### src/rtl/ppu_timing_ctrl.sv
`default_nettype none
// ============================================================================
// Module   : ppu_timing_ctrl
// Purpose  : Scan-line and frame sequencer for the PPU. Owns the dot counter,
//            the current line (LY) and the current PPU mode. Issues start
//            strobes to the OAM-scan and pixel-fetch datapaths, accepts the
//            pixel pipeline's completion, and raises the VBlank and the
//            edge-detected STAT interrupt requests.
// Ports    : clk, rst_n          clock, asynchronous active-low reset
//            dot_en              advance one dot this cycle
//            lcd_en              LCDC[7], LCD enable
//            lyc[7:0]            LY compare value
//            stat_ie[3:0]        STAT sources: 0 HBLANK, 1 VBLANK, 2 OAM, 3 LYC
//            draw_done           pixel pipeline finished the line
//            mode[1:0]           current PPU mode (0..3)
//            ly[7:0], dot[8:0]   current line / dot within the line
//            lyc_match           registered LY==LYC
//            oam_start           strobe, mode 2 begins
//            draw_start          strobe, mode 3 begins
//            draw_timeout        strobe, mode 3 forced to end
//            vblank_irq          VBlank interrupt request (one clk)
//            stat_irq            STAT interrupt request (one clk)
// Revision : 1.0 - initial release
// ============================================================================
module ppu_timing_ctrl #(
   parameter int DOTS_PER_LINE   = 456,
   parameter int LINES_PER_FRAME = 154,
   parameter int VISIBLE_LINES   = 144,
   parameter int OAM_DOTS        = 80,
   parameter int MODE3_MAX_DOTS  = 289
) (
   input  logic       clk,
   input  logic       rst_n,
   input  logic       dot_en,
   input  logic       lcd_en,
   input  logic [7:0] lyc,
   input  logic [3:0] stat_ie,
   input  logic       draw_done,
   output logic [1:0] mode,
   output logic [7:0] ly,
   output logic [8:0] dot,
   output logic       lyc_match,
   output logic       oam_start,
   output logic       draw_start,
   output logic       draw_timeout,
   output logic       vblank_irq,
   output logic       stat_irq
);

   // ppu_mode_t encoding
   localparam logic [1:0] PPU_MODE_0 = 2'd0;   // HBLANK
   localparam logic [1:0] PPU_MODE_1 = 2'd1;   // VBLANK
   localparam logic [1:0] PPU_MODE_2 = 2'd2;   // OAM scan
   localparam logic [1:0] PPU_MODE_3 = 2'd3;   // pixel transfer

   // sequencer states
   localparam logic [2:0] ST_OFF    = 3'd0;
   localparam logic [2:0] ST_OAM    = 3'd1;
   localparam logic [2:0] ST_DRAW   = 3'd2;
   localparam logic [2:0] ST_HBLANK = 3'd3;
   localparam logic [2:0] ST_VBLANK = 3'd4;

   // counter landmarks
   localparam logic [8:0] DOT_LAST    = 9'(DOTS_PER_LINE - 1);
   localparam logic [8:0] DOT_DRAW    = 9'(OAM_DOTS);
   localparam logic [8:0] DOT_TIMEOUT = 9'(OAM_DOTS + MODE3_MAX_DOTS);
   localparam logic [7:0] LY_LAST     = 8'(LINES_PER_FRAME - 1);
   localparam logic [7:0] LY_VBLANK   = 8'(VISIBLE_LINES);

   logic [2:0] state;
   logic [2:0] state_nxt;
   logic [8:0] dot_nxt;
   logic [7:0] ly_nxt;
   logic [1:0] mode_nxt;
   logic       oam_start_nxt;
   logic       draw_start_nxt;
   logic       draw_timeout_nxt;
   logic       vblank_irq_nxt;

   logic       line_wrap;
   logic [8:0] dot_inc;
   logic [7:0] ly_inc;

   logic       stat_line;
   logic       stat_line_q;

   // ------------------------------------------------------------------------
   // Counter arithmetic
   // ------------------------------------------------------------------------
   assign line_wrap = (dot == DOT_LAST);
   assign dot_inc   = line_wrap ? 9'd0 : dot + 9'd1;
   assign ly_inc    = (ly == LY_LAST) ? 8'd0 : ly + 8'd1;

   // ------------------------------------------------------------------------
   // Next-state logic. Everything here only moves on a dot_en cycle, except
   // the LCD-off path which takes effect on the next clk unconditionally.
   // ------------------------------------------------------------------------
   always_comb begin
      state_nxt        = state;
      dot_nxt          = dot;
      ly_nxt           = ly;
      oam_start_nxt    = 1'b0;
      draw_start_nxt   = 1'b0;
      draw_timeout_nxt = 1'b0;
      vblank_irq_nxt   = 1'b0;

      if (!lcd_en) begin
         state_nxt = ST_OFF;
         dot_nxt   = 9'd0;
         ly_nxt    = 8'd0;
      end else if (dot_en) begin
         if (state == ST_OFF) begin
            // first enabled dot is dot 0 of line 0, already in OAM scan
            state_nxt     = ST_OAM;
            dot_nxt       = 9'd0;
            ly_nxt        = 8'd0;
            oam_start_nxt = 1'b1;
         end else begin
            dot_nxt = dot_inc;
            if (line_wrap) begin
               // a wrap overrides anything pending on the old line,
               // including a draw_done arriving on the last dot
               ly_nxt = ly_inc;
               if (ly_inc < LY_VBLANK) begin
                  state_nxt     = ST_OAM;
                  oam_start_nxt = 1'b1;
               end else begin
                  state_nxt      = ST_VBLANK;
                  vblank_irq_nxt = (ly_inc == LY_VBLANK);
               end
            end else begin
               case (state)
                  ST_OAM: begin
                     if (dot_inc == DOT_DRAW) begin
                        state_nxt      = ST_DRAW;
                        draw_start_nxt = 1'b1;
                     end
                  end
                  ST_DRAW: begin
                     // draw_done takes priority over the watchdog
                     if (draw_done) begin
                        state_nxt = ST_HBLANK;
                     end else if (dot_inc == DOT_TIMEOUT) begin
                        state_nxt        = ST_HBLANK;
                        draw_timeout_nxt = 1'b1;
                     end
                  end
                  default: begin
                     // HBLANK and VBLANK hold until the line wraps
                  end
               endcase
            end
         end
      end
   end

   // mode output is registered alongside the state to stay glitch-free
   always_comb begin
      mode_nxt = PPU_MODE_0;
      case (state_nxt)
         ST_OAM:    mode_nxt = PPU_MODE_2;
         ST_DRAW:   mode_nxt = PPU_MODE_3;
         ST_VBLANK: mode_nxt = PPU_MODE_1;
         default:   mode_nxt = PPU_MODE_0;
      endcase
   end

   // ------------------------------------------------------------------------
   // STAT interrupt line, built from registered state only
   // ------------------------------------------------------------------------
   always_comb begin
      stat_line = 1'b0;
      if (state != ST_OFF) begin
         stat_line = (stat_ie[0] & (state == ST_HBLANK))
                   | (stat_ie[1] & (state == ST_VBLANK))
                   | (stat_ie[2] & (state == ST_OAM))
                   | (stat_ie[3] & lyc_match);
      end
   end

   // ------------------------------------------------------------------------
   // Sequencer registers
   // ------------------------------------------------------------------------
   always_ff @(posedge clk or negedge rst_n) begin
      if (!rst_n) begin
         state        <= ST_OFF;
         dot          <= 9'd0;
         ly           <= 8'd0;
         mode         <= PPU_MODE_0;
         oam_start    <= 1'b0;
         draw_start   <= 1'b0;
         draw_timeout <= 1'b0;
         vblank_irq   <= 1'b0;
      end else begin
         state        <= state_nxt;
         dot          <= dot_nxt;
         ly           <= ly_nxt;
         mode         <= mode_nxt;
         oam_start    <= oam_start_nxt;
         draw_start   <= draw_start_nxt;
         draw_timeout <= draw_timeout_nxt;
         vblank_irq   <= vblank_irq_nxt;
      end
   end

   // ------------------------------------------------------------------------
   // LY compare and STAT edge detector. These run every clk, independent of
   // dot_en, so an LYC write shows up one clk later even while dots stall.
   // ------------------------------------------------------------------------
   always_ff @(posedge clk or negedge rst_n) begin
      if (!rst_n) begin
         lyc_match   <= 1'b0;
         stat_line_q <= 1'b0;
         stat_irq    <= 1'b0;
      end else if (!lcd_en || (state == ST_OFF)) begin
         lyc_match   <= 1'b0;
         stat_line_q <= 1'b0;
         stat_irq    <= 1'b0;
      end else begin
         lyc_match   <= (ly == lyc);
         stat_line_q <= stat_line;
         // a line that is already high blocks further requests
         stat_irq    <= stat_line & ~stat_line_q;
      end
   end

endmodule
`default_nettype wire

### config.mk
export PLATFORM = asap7
export DESIGN_NAME = ppu_timing_ctrl
export DESIGN_NICKNAME = d
export VERILOG_FILES = /design/src/rtl/ppu_timing_ctrl.sv
export SDC_FILE = /design/constraint.sdc
export NUM_CORES = 1
export LEC_CHECK = 0
export BUFFER_PORTS_ARGS = -buffer_cell BUFx4_ASAP7_75t_R
export CAP_MARGIN = 10
export CORE_MARGIN = 1
export CORE_UTILIZATION = 56
export CORNER = BC
export DETAILED_ROUTE_END_ITERATION = 7
export PLACE_DENSITY = 0.85
export RECOVER_POWER = 50
export REMOVE_ABC_BUFFERS = 1
export SYNTH_ARGS = -nofsm -noshare
export SYNTH_HDL_FRONTEND = slang
export SYNTH_SLANG_ARGS = --single-unit
### constraint.sdc
# times in ps, capacitances in fF
create_clock -name clk -period 320 [get_ports clk]
set_clock_uncertainty 20 [all_clocks]
set_input_delay 0 -clock clk [delete_from_list [all_inputs] [get_ports clk]]
set_output_delay 0 -clock clk [all_outputs]
set_load 5 [all_outputs]
==> results of run 1 <==
-- worst reg2reg max path, stage by stage, from the launching register on --
cell and delay (ps):
DFFASRHQNx1 64, OR5x1 47, OR3x1 30, AOI221x1 25
AND3x4 26, AO21x1 21, AND4x1 26, AO21x2 13
-- logic make-up after synthesis --
| logic type | count (synthesis) |
|---|---|
| buffers and inverters | 43 |
| and+or+nand+nor | 87 |
| DFF | 29 |
| AOI/OAI and AO/OA | 43 |
| xor gates and xnor gates | 11 |
| other | 1 |
-- sequential cells by signal (all words and copies together) (netlist names) --
signal        cells
dot               9
ly                8
state             3
mode              2
draw_start        1
draw_timeout      1
lyc_match         1
oam_start         1
stat_irq          1
stat_line_q       1
vblank_irq        1
-- final cells by class --
class                   instances  area (sq um)
multi-input cells             141          15.3
fillers                       264          13.0
flip-flops and latches         29          11.0
repair buffers                 64          5.88
well taps                      52          1.52
inverters                      32          1.40
tie cells                      29          1.27
clock buffers                   7         0.612
-- synth_stat cells, types with 2 or more instances --
master       count  area (sq um)
XOR2x2           8          1.28
INVx1           31          1.36
AO32x1           6         0.700
NOR3x1           2         0.321
BUFx4f           3         0.350
OA21x2           7         0.714
AND2x2          11         0.962
AOI221x1         3         0.612
NOR2x1          12          1.05
OR2x2            7         0.612
AND5x1           3         0.350
XNOR2x2          2         0.321
OR5x1            5         0.583
AND4x1           7         0.714
OR3x2            2         0.204
NAND2x1         11         0.962
OR4x1            6         0.612
AND3x1          12          1.05
OR3x1            6         0.525
OAI21x1          7         0.816
DFFASRHQNx1     29          11.0
BUFx6f           2         0.292
AOI21x1          3         0.350
AO21x1          12          1.05
BUFx2            3         0.219
-- per-layer routing --
layer	global-route usage [%]	share of wire [%]
M7	0	0
M6	0	0
M5	3.08	3.7
M4	2.43	11
M3	18.3	50
M2	19.0	34
-- power by group through the flow --
stage / Clock, mW / Combinational, mW / Sequential, mW
after floorplan: 0 / 0.0315 / 0.0864
after CTS: 0.0839 / 0.0539 / 0.0844
after detailed placement: 0 / 0.0484 / 0.0868
after global placement: 0 / 0.0481 / 0.0866
final: 0.0836 / 0.0542 / 0.0844
after global routing: 0.0869 / 0.0564 / 0.0845
-- worst max-delay path by stage --
stage,startpoint,endpoint,depth (start not counted)
finish,dot[0],mode[1],7
global route,dot[0],mode[1],7
CTS,dot[0],mode[0],7
detailed placement,dot[0],mode[1],7
global placement,dot[0],mode[0],7
floorplan,dot[1],mode[1],7
-- per-stage QoR --
step	setup WS, ps	utilization (%)
after global placement	47.5	69.5
after detailed placement	42.4	69.5
final	36.0	73.9
after global routing	29.1	73.9
after CTS	38.3	74.0
after floorplan	52.7	-
-- repair_timing --
action                                 CTS  global route
gates resized for setup                  0             0
setup buffers                            0             0
endpoints found under the hold margin   50             0
hold buffers                            22             0
==> flow_summary.ini, run 1 <==
[clock_network]
cts.path.max_buffers = 2
clk_pin_slew_worst_paths_ps = 19
cts_tree = built
clockRootBuffer = BUFx2
numClockSinks = 29
clock_latency_ps = 37
htreeDepth = 2
cts_buffers = 5

[timing]
setup_viol = 0
finalCritPeriodShare_pct = 88.8
timing.fmax_mhz = 3520
hold_viol_final = 0
fin_hold_ws_ps = 4.86
rsz0062_at_grt = no
period_minus_slack_ps = 284
worst_pin_slew_ps = 92.4
slew_viol_final = 0
finalSetupTns_ps = 0
maxSlewHeadroom_pct = 71.1

[power]
p_sw_share_pct = 34.3
pwr-share-comb_pct = 24.4
powerDensity_mw_per_mm2 = 6010
p_clk_share_pct = 37.6
p_leak_nw = 19.8
power_frac_seq_pct = 38.0
p_switching_uw = 76.2
peakVddDrop_uv = 1760
power.internal_uw = 146
p_total_uw = 222

[worst_setup_path]
cpLargestDelayFamily = simple AND/OR/NAND/NOR gates
r2r-start = dot[0]
cp-start-kind = flip-flop
timing.rr.end = mode[1]
critPathMaxStageDelay_ps = 64
setup.worst_path.end_class = flip-flop
path_buf_inv = 0
critical_path_arrival_ps = 288
cp_cell_sequence = OR5x1 -> OR3x1 -> AOI221x1 -> AND3x4 -> AO21x1 -> AND4x1 -> AO21x2
r2r_cells = 7
r2r_slack_ps = 36
critPathMaxFanout = 8
worstPathRequired_ps = 324
worst_path_max_delay_cell = DFFASRHQNx1
crit_type = flip-flop to flip-flop

[synthesis]
yosys_warnings = 1
synth_ff_type = DFFASRHQNx1
synth_compound_area_share_pct = 17.7
synthAdderAreaFrac_pct = 0
synth_async_sr_flop_share_pct = 100
synth_simple_gate_area_share_pct = 29.0
yosysUniqueCellTypes = 39
syn_inst = 214
synth_comb_area_leader = simple AND/OR/NAND/NOR gates
synth_xor_area_share_pct = 6.13
syn_area_per_cell_sq_um = 0.136
seq_area_frac_synth_pct = 37.9
synthesis.area_sq_um = 29.0
ys_seq_elements = 29

[final_layout]
final_layout_size_suffix_gt1_share_pct = 37.7
final_cells = 354
layout_commonest_cell = BUFx4
antenna_cells = 0
fin_nets = 319
area_growth_pct = 27.6
mostFrequentLayoutCells = BUFx4 (41), INVx1 (32), DFFASRHQNx1 (29), TIEHIx1 (29), BUFx2 (28)
final_area_sq_um = 37.0

[routing]
antenna_left = 0
drtIter0Drc = 32
drc_errors = 0
dr_wl_m4_um = 67
wl_m2_um = 205
wl_per_cell_um = 1.69
via_count = 2317
vias_per_cell = 6.55
drt-pass1-iter-count = 4
drt_wl_total_um = 597
wl_m3_um = 301

[floorplan]
die_width_um = 9.20
rows = 26
start_util_pct = 58.0
io_pins = 42
coreArea_sq_um = 50.0
dieArea_sq_um = 84.6
die_h_um = 9.20

[grt]
track_usage_pct = 8.81
grt_pass1_wl_um = 971
grt_max_degree = 30
grt_pass1_vias = 2189
grt_overflow_total = 0

[place]
placed_cells = 325
dpl-instance-area_sq_um = 34.8
hpwl_um = 458
globalplace.congestion = 0.522
numPortBuffers = 41

[hold_path]
hold_path_class = input port to async pin

[flow_run]
cap_violations = 0

[status]
status = finished, final reports clean
(Power assumes the default switching activity.)
==> run 2, diff against run 1 <==
- ABC_AREA: unset -> 1
- CORE_UTILIZATION: 56 -> 57
- PLACE_DENSITY: 0.85 -> 0.86
==> run 2 against run 1 <==
Sequential cell count unchanged. Die area increased by 3.9%. Via count is 3.4% higher. Sequential power about the same. Critical path type unchanged. Hold slack worse by 2.6 ps.
==> flow_summary.ini, run 2 <==
[status]
status = finished, final reports clean

[worst_setup_path]
setup.worst_path.end_class = flip-flop
r2r_slack_ps = 37
r2r_cells = 12
critPathMaxFanout = 6
cp-endpoint = mode[1]
cp-start-kind = flip-flop
worstPathRequired_ps = 323
crit_type = flip-flop to flip-flop
setup.worst_path.start = dot[0]
timing.rr.end = mode[1]
critical_path_arrival_ps = 286
r2r-start = dot[0]

[final_layout]
antenna_cells = 0
fin_nets = 351
area_growth_pct = 30.7
top_register = dot
layout_commonest_cell = INVx1
final_layout_size_suffix_gt1_share_pct = 36.4
largest_register_ffs = 9
final_cells = 389
mostFrequentLayoutCells = INVx1 (47), BUFx4 (41), BUFx2 (33)
top_regs = dot: 9 flops, ly: 8 flops, state: 3 flops

[place]
numPortBuffers = 41
placed_cells = 353
globalplace.congestion = 0.542
hpwl_um = 451

[routing]
drt_wl_total_um = 590
drt-pass1-iter-count = 4
via_count = 2395
antenna_left = 0
drc_errors = 0
vias_per_cell = 6.16
drtIter0Drc = 51
wl_per_cell_um = 1.52

[synthesis]
syn_area_per_cell_sq_um = 0.132
synth_top_area_share_pct = 35.5
synth_commonest_cells = INVx1 (46), DFFASRHQNx1 (29), NOR2x1 (22)
synthesis.area_sq_um = 31.0
synth.largest_area_cell = DFFASRHQNx1
synth_async_sr_flop_share_pct = 100
ys_seq_elements = 29
synth_ff_type = DFFASRHQNx1
seq_area_frac_synth_pct = 35.5
yosysMostFrequentCell = INVx1
yosysUniqueCellTypes = 30
syn_inst = 235
yosys_warnings = 1
synth_area_leaders = DFFASRHQNx1 (35%), XOR2x2 (8.8%), INVx1 (6.5%)

[clock_network]
htreeDepth = 2
clk_pin_slew_worst_paths_ps = 21
clockRootBuffer = BUFx2
cts_tree = built
clock_latency_ps = 37
numClockSinks = 29
cts_buffers = 5
cts.path.max_buffers = 2

[floorplan]
io_pins = 42
coreArea_sq_um = 53.5
start_util_pct = 57.9
dieArea_sq_um = 87.9
die_h_um = 9.37
rows = 27
die_width_um = 9.37

[timing]
worst_pin_slew_ps = 93.1
hold_viol_final = 0
finalSetupTns_ps = 0
finalCritPeriodShare_pct = 88.4
slew_viol_final = 0
timing.fmax_mhz = 3530
period_minus_slack_ps = 283
setup_viol = 0
rsz0062_at_grt = no
maxSlewHeadroom_pct = 70.9

[power]
peakVddDrop_uv = 2230
p_leak_nw = 22.3
powerDensity_mw_per_mm2 = 6430

[grt]
grt_pass1_vias = 2288
grt_pass1_wl_um = 994
grt_max_degree = 30
grt_overflow_total = 0
track_usage_pct = 8.78

[hold_path]
hold_path_class = input port to flip-flop

[flow_run]
cap_violations = 0
[run 2: cell types whose count changed after synthesis, moves of 6 or more]
cell / change
XOR2x2: +9
OA21x2: -6
OR3x1: -6
AO21x1: -7
AND3x1: -6
INVx1: +15
OR2x2: -7
NOR2x1: +10
AOI21x1: +8
NAND2x1: +7
AO32x1: +8
[run 2: worst min path at each step]
stage | endpoint | slack, ps | cells past startpoint | startpoint
6_report | lyc_match | 2 | 5 | lyc[4]
5_1_grt | lyc_match | 0.2 | 5 | lyc[4]
4_1_cts | lyc_match | 0.1 | 5 | lyc[4]
3_5_place_dp | lyc_match | -10 | 1 | rst_n
3_3_place_gp | lyc_match | -10 | 1 | rst_n
2_1_floorplan | dot[0] | -37 | 0 | rst_n
[run 2: worst max-delay path, cell delays in order (launching register included)]
cell and delay, ps:
DFFASRHQNx1 61, NOR2x2 27, NAND3x2 22, NOR2x2 17, INVx1 14, NAND2x1 13, NAND2x2 16, NOR2x2 14
NAND2x2 11, OAI22x1 21, INVx4 11, OAI21x1 10, AOI21x1 9
[run 2: logic make-up (layout without fill, tap and decap cells)]
| group | Yosys count | count (layout) | share of synthesized area, % |
|---|---|---|---|
| simple gates | 84 | 84 | 29.2 |
| xor+xnor | 17 | 17 | 8.80 |
| buf+inv | 59 | 131 | 9.64 |
| compound gates | 45 | 45 | 16.7 |
| flops | 29 | 29 | 35.5 |
| other cells | 1 | 29 | 0.141 |
[run 2: through the flow]
step / instance area [sq um] / setup WS [ps] / power [mW] / hold slack [ps] / util (%)
finish: 40.5 / 37.1 / 0.260 / 2.22 / 75.7
global route: 40.5 / 27.3 / 0.268 / 0.239 / 75.7
CTS: 40.5 / 40.9 / 0.262 / 0.126 / 75.7
detailed placement: 37.5 / 45.0 / 0.138 / -9.58 / 70.1
global placement: 37.5 / 50.3 / 0.138 / -9.83 / 70.1
floorplan: 31.8 / 59.5 / 0.120 / -36.9 / -
[run 2: timing repair]
| item | 4_1_cts | 5_1_grt |
|---|---|---|
| resized for setup | 0 | 0 |
| setup buffers | 0 | 0 |
| endpoints found under the hold margin | 47 | 0 |
| hold buffers | 28 | 0 |
[run 2: where the power goes]
group / switching [mW] / internal [mW]
clock network: 0.0482 / 0.0698
registers: 0.00370 / 0.0809
logic: 0.0313 / 0.0264
[run 2: cell type report]
| type | count | area, sq um |
|---|---|---|
| clock buffer | 8 | 0.948 |
| timing repair buffer | 69 | 6.23 |
| sequential | 29 | 11.0 |
| inverter | 54 | 2.54 |
| tie | 29 | 1.27 |
| multi-input combinational | 146 | 17.0 |
| tap | 54 | 1.57 |
| fill | 267 | 13.0 |
[run 2: metal layers]
layer	part of all wire, %	routed length [um]	GRT usage (%)
M4	11	67	3.10
M3	51	303	18.3
M5	4.2	25	3.09
M7	0	0	0
M6	0	0	0
M2	33	193	18.3
==> run 3, diff against run 2 <==
- RECOVER_POWER: 50 -> 100
==> run 3 against run 2 <==
Critical path depth did not move. Final cell count unchanged. Largest cell class unchanged. Wire length is 1.4% higher. Count of clock-buffer cells in the layout unchanged. Hold slack worse by 0.79 ps. Global-route usage unchanged. Register-to-register slack worse by 10 ps. Final area decreased by 0.47%. Utilization fell by 0.35 points. Total power barely moved. Setup slack got worse by 10 ps. Non-clock buffer count stayed put.
==> flow_summary.ini, run 3 (synthesis gave the netlist of run 2 again) <==
[timing]
fin_hold_ws_ps = 1.43
period_minus_slack_ps = 293
hold_viol_final = 0
finalCritPeriodShare_pct = 91.5
slew_viol_final = 0
finalSetupTns_ps = 0
timing.fmax_mhz = 3410
rsz0062_at_grt = no
worst_pin_slew_ps = 92.4
setup_viol = 0
maxSlewHeadroom_pct = 71.1

[final_layout]
mostFrequentLayoutCells = INVx1 (52), BUFx4 (41), BUFx2 (33)
nFillCells = 273
largest_register_ffs = 9
top_regs = dot: 9 flops, ly: 8 flops, state: 3 flops
antenna_cells = 0
fin_util_pct = 75.3
top_register = dot
final_layout_size_suffix_gt1_share_pct = 34.3
fin_nets = 351
area_growth_pct = 30.1
final_area_sq_um = 40.3
layout_commonest_cell = INVx1

[clock_network]
cts_tree = built
clk_pin_slew_worst_paths_ps = 21
clockRootBuffer = BUFx2
clock_latency_ps = 38
htreeDepth = 2
cts_setup_buffers = 0
cts_resized = 0
cts.path.max_buffers = 2
cts_buffers = 5
numClockSinks = 29

[hold_path]
worstHoldStart = lyc[4]
hold_path_class = input port to flip-flop
hold_end = lyc_match
hold_path_depth = 5

[worst_setup_path]
path_buf_inv = 2
critical_path_arrival_ps = 297
timing.rr.end = mode[1]
r2r_cells = 12
cpLargestDelayFamily = simple AND/OR/NAND/NOR gates
crit_type = flip-flop to flip-flop
setup.worst_path.end_class = flip-flop
cp-start-kind = flip-flop
worstPathRequired_ps = 324
cp_cell_sequence = NOR2x1 -> NAND3x2 -> NOR2x2 -> INVx1 -> NAND2x1 -> NAND2x2 -> NOR2x2 -> NAND2x2 -> OAI22x1 -> INVx4 -> OAI21x1 -> AOI21x1
r2r-start = dot[0]
critPathMaxFanout = 6
r2r_slack_ps = 27
worst_path_max_delay_cell = DFFASRHQNx1
critPathMaxStageDelay_ps = 58

[routing]
drt_wl_total_um = 598
via_count = 2408
drc_errors = 0
wl_per_cell_um = 1.54
vias_per_cell = 6.19
drtIter0Drc = 55
antenna_left = 0
drt-pass1-iter-count = 3

[status]
status = finished, final reports clean

[grt]
grt_pass1_wl_um = 994
track_usage_pct = 8.78
grt_max_degree = 30
grt_overflow_total = 0
grt_pass1_vias = 2288

[floorplan]
rows = 27
die_width_um = 9.37
dieArea_sq_um = 87.9
io_pins = 42
coreArea_sq_um = 53.5
start_util_pct = 57.9
die_h_um = 9.37

[place]
dpl-instance-area_sq_um = 37.5
hpwl_um = 451
numPortBuffers = 41
globalplace.congestion = 0.542

[power]
peakVddDrop_uv = 2230
p_leak_nw = 22.1
powerDensity_mw_per_mm2 = 6460

[flow_run]
cap_violations = 0
-- run 3: cell count changes in the layout (fill, tap and decap cells not counted) --
cell,previous run,this run
NAND2x2,4,3
INVx1,47,52
NAND2x1,18,19
NOR2x2,5,4
INVx2,5,0
NOR2x1,22,23
-- run 3: final cells by class --
| class | count | area (sq um) | area share [%] |
|---|---|---|---|
| Multi-Input combinational cell | 146 | 16.9 | 41.8 |
| Sequential cell | 29 | 11.0 | 27.3 |
| Timing Repair Buffer | 69 | 6.23 | 15.4 |
| Inverter | 54 | 2.46 | 6.11 |
| Tap cell | 54 | 1.57 | 3.90 |
| Tie cell | 29 | 1.27 | 3.15 |
| Clock buffer | 8 | 0.948 | 2.35 |
-- run 3: tightest hold or removal path, delay by kind of cell --
family | cells | cell delay, ps
and+or+nand+nor | 1 | 16
xor gates and xnor gates | 1 | 18
buffers and inverters | 3 | 39
-- run 3: through the flow --
stage | power [mW] | cells | worst slack, ps
2_1_floorplan | 0.120 | 258 | 59.5
3_3_place_gp | 0.138 | 353 | 50.3
3_5_place_dp | 0.138 | 353 | 45.0
4_1_cts | 0.262 | 389 | 40.9
5_1_grt | 0.268 | 389 | 15.8
6_report | 0.260 | 389 | 27.0
-- run 3: what timing repair did --
item,in CTS,in global routing
endpoints found under the hold margin,47,0
setup endpoints to repair,0,0
hold buffers,28,0
-- run 3: how the worst max path moves through the flow --
stage / slack, ps / cells past startpoint / from / to
floorplan: 60 / 12 / dot[0] / mode[1]
global placement: 50 / 12 / dot[0] / mode[1]
detailed placement: 45 / 12 / dot[0] / mode[1]
CTS: 41 / 12 / dot[0] / mode[1]
global route: 16 / 12 / dot[0] / mode[1]
finish: 27 / 12 / dot[0] / mode[1]
-- run 3: power by group --
part	internal (mW)	switching [mW]	leakage (nW)
sequential	0.0809	0.00329	2.93
combinational	0.0264	0.0314	18.4
clock	0.0698	0.0487	0.750
total	0.177	0.0833	22.1
-- run 3: layer usage --
metal	wire length, um	track usage [%]	share of wire [%]	vias up
M7	0	0	0	-
M6	0	0	0	0
M5	24	3.09	4.0	0
M4	68	3.10	11	34
M3	307	18.3	51	165
M2	198	18.3	33	1283
M1	-	-	-	926
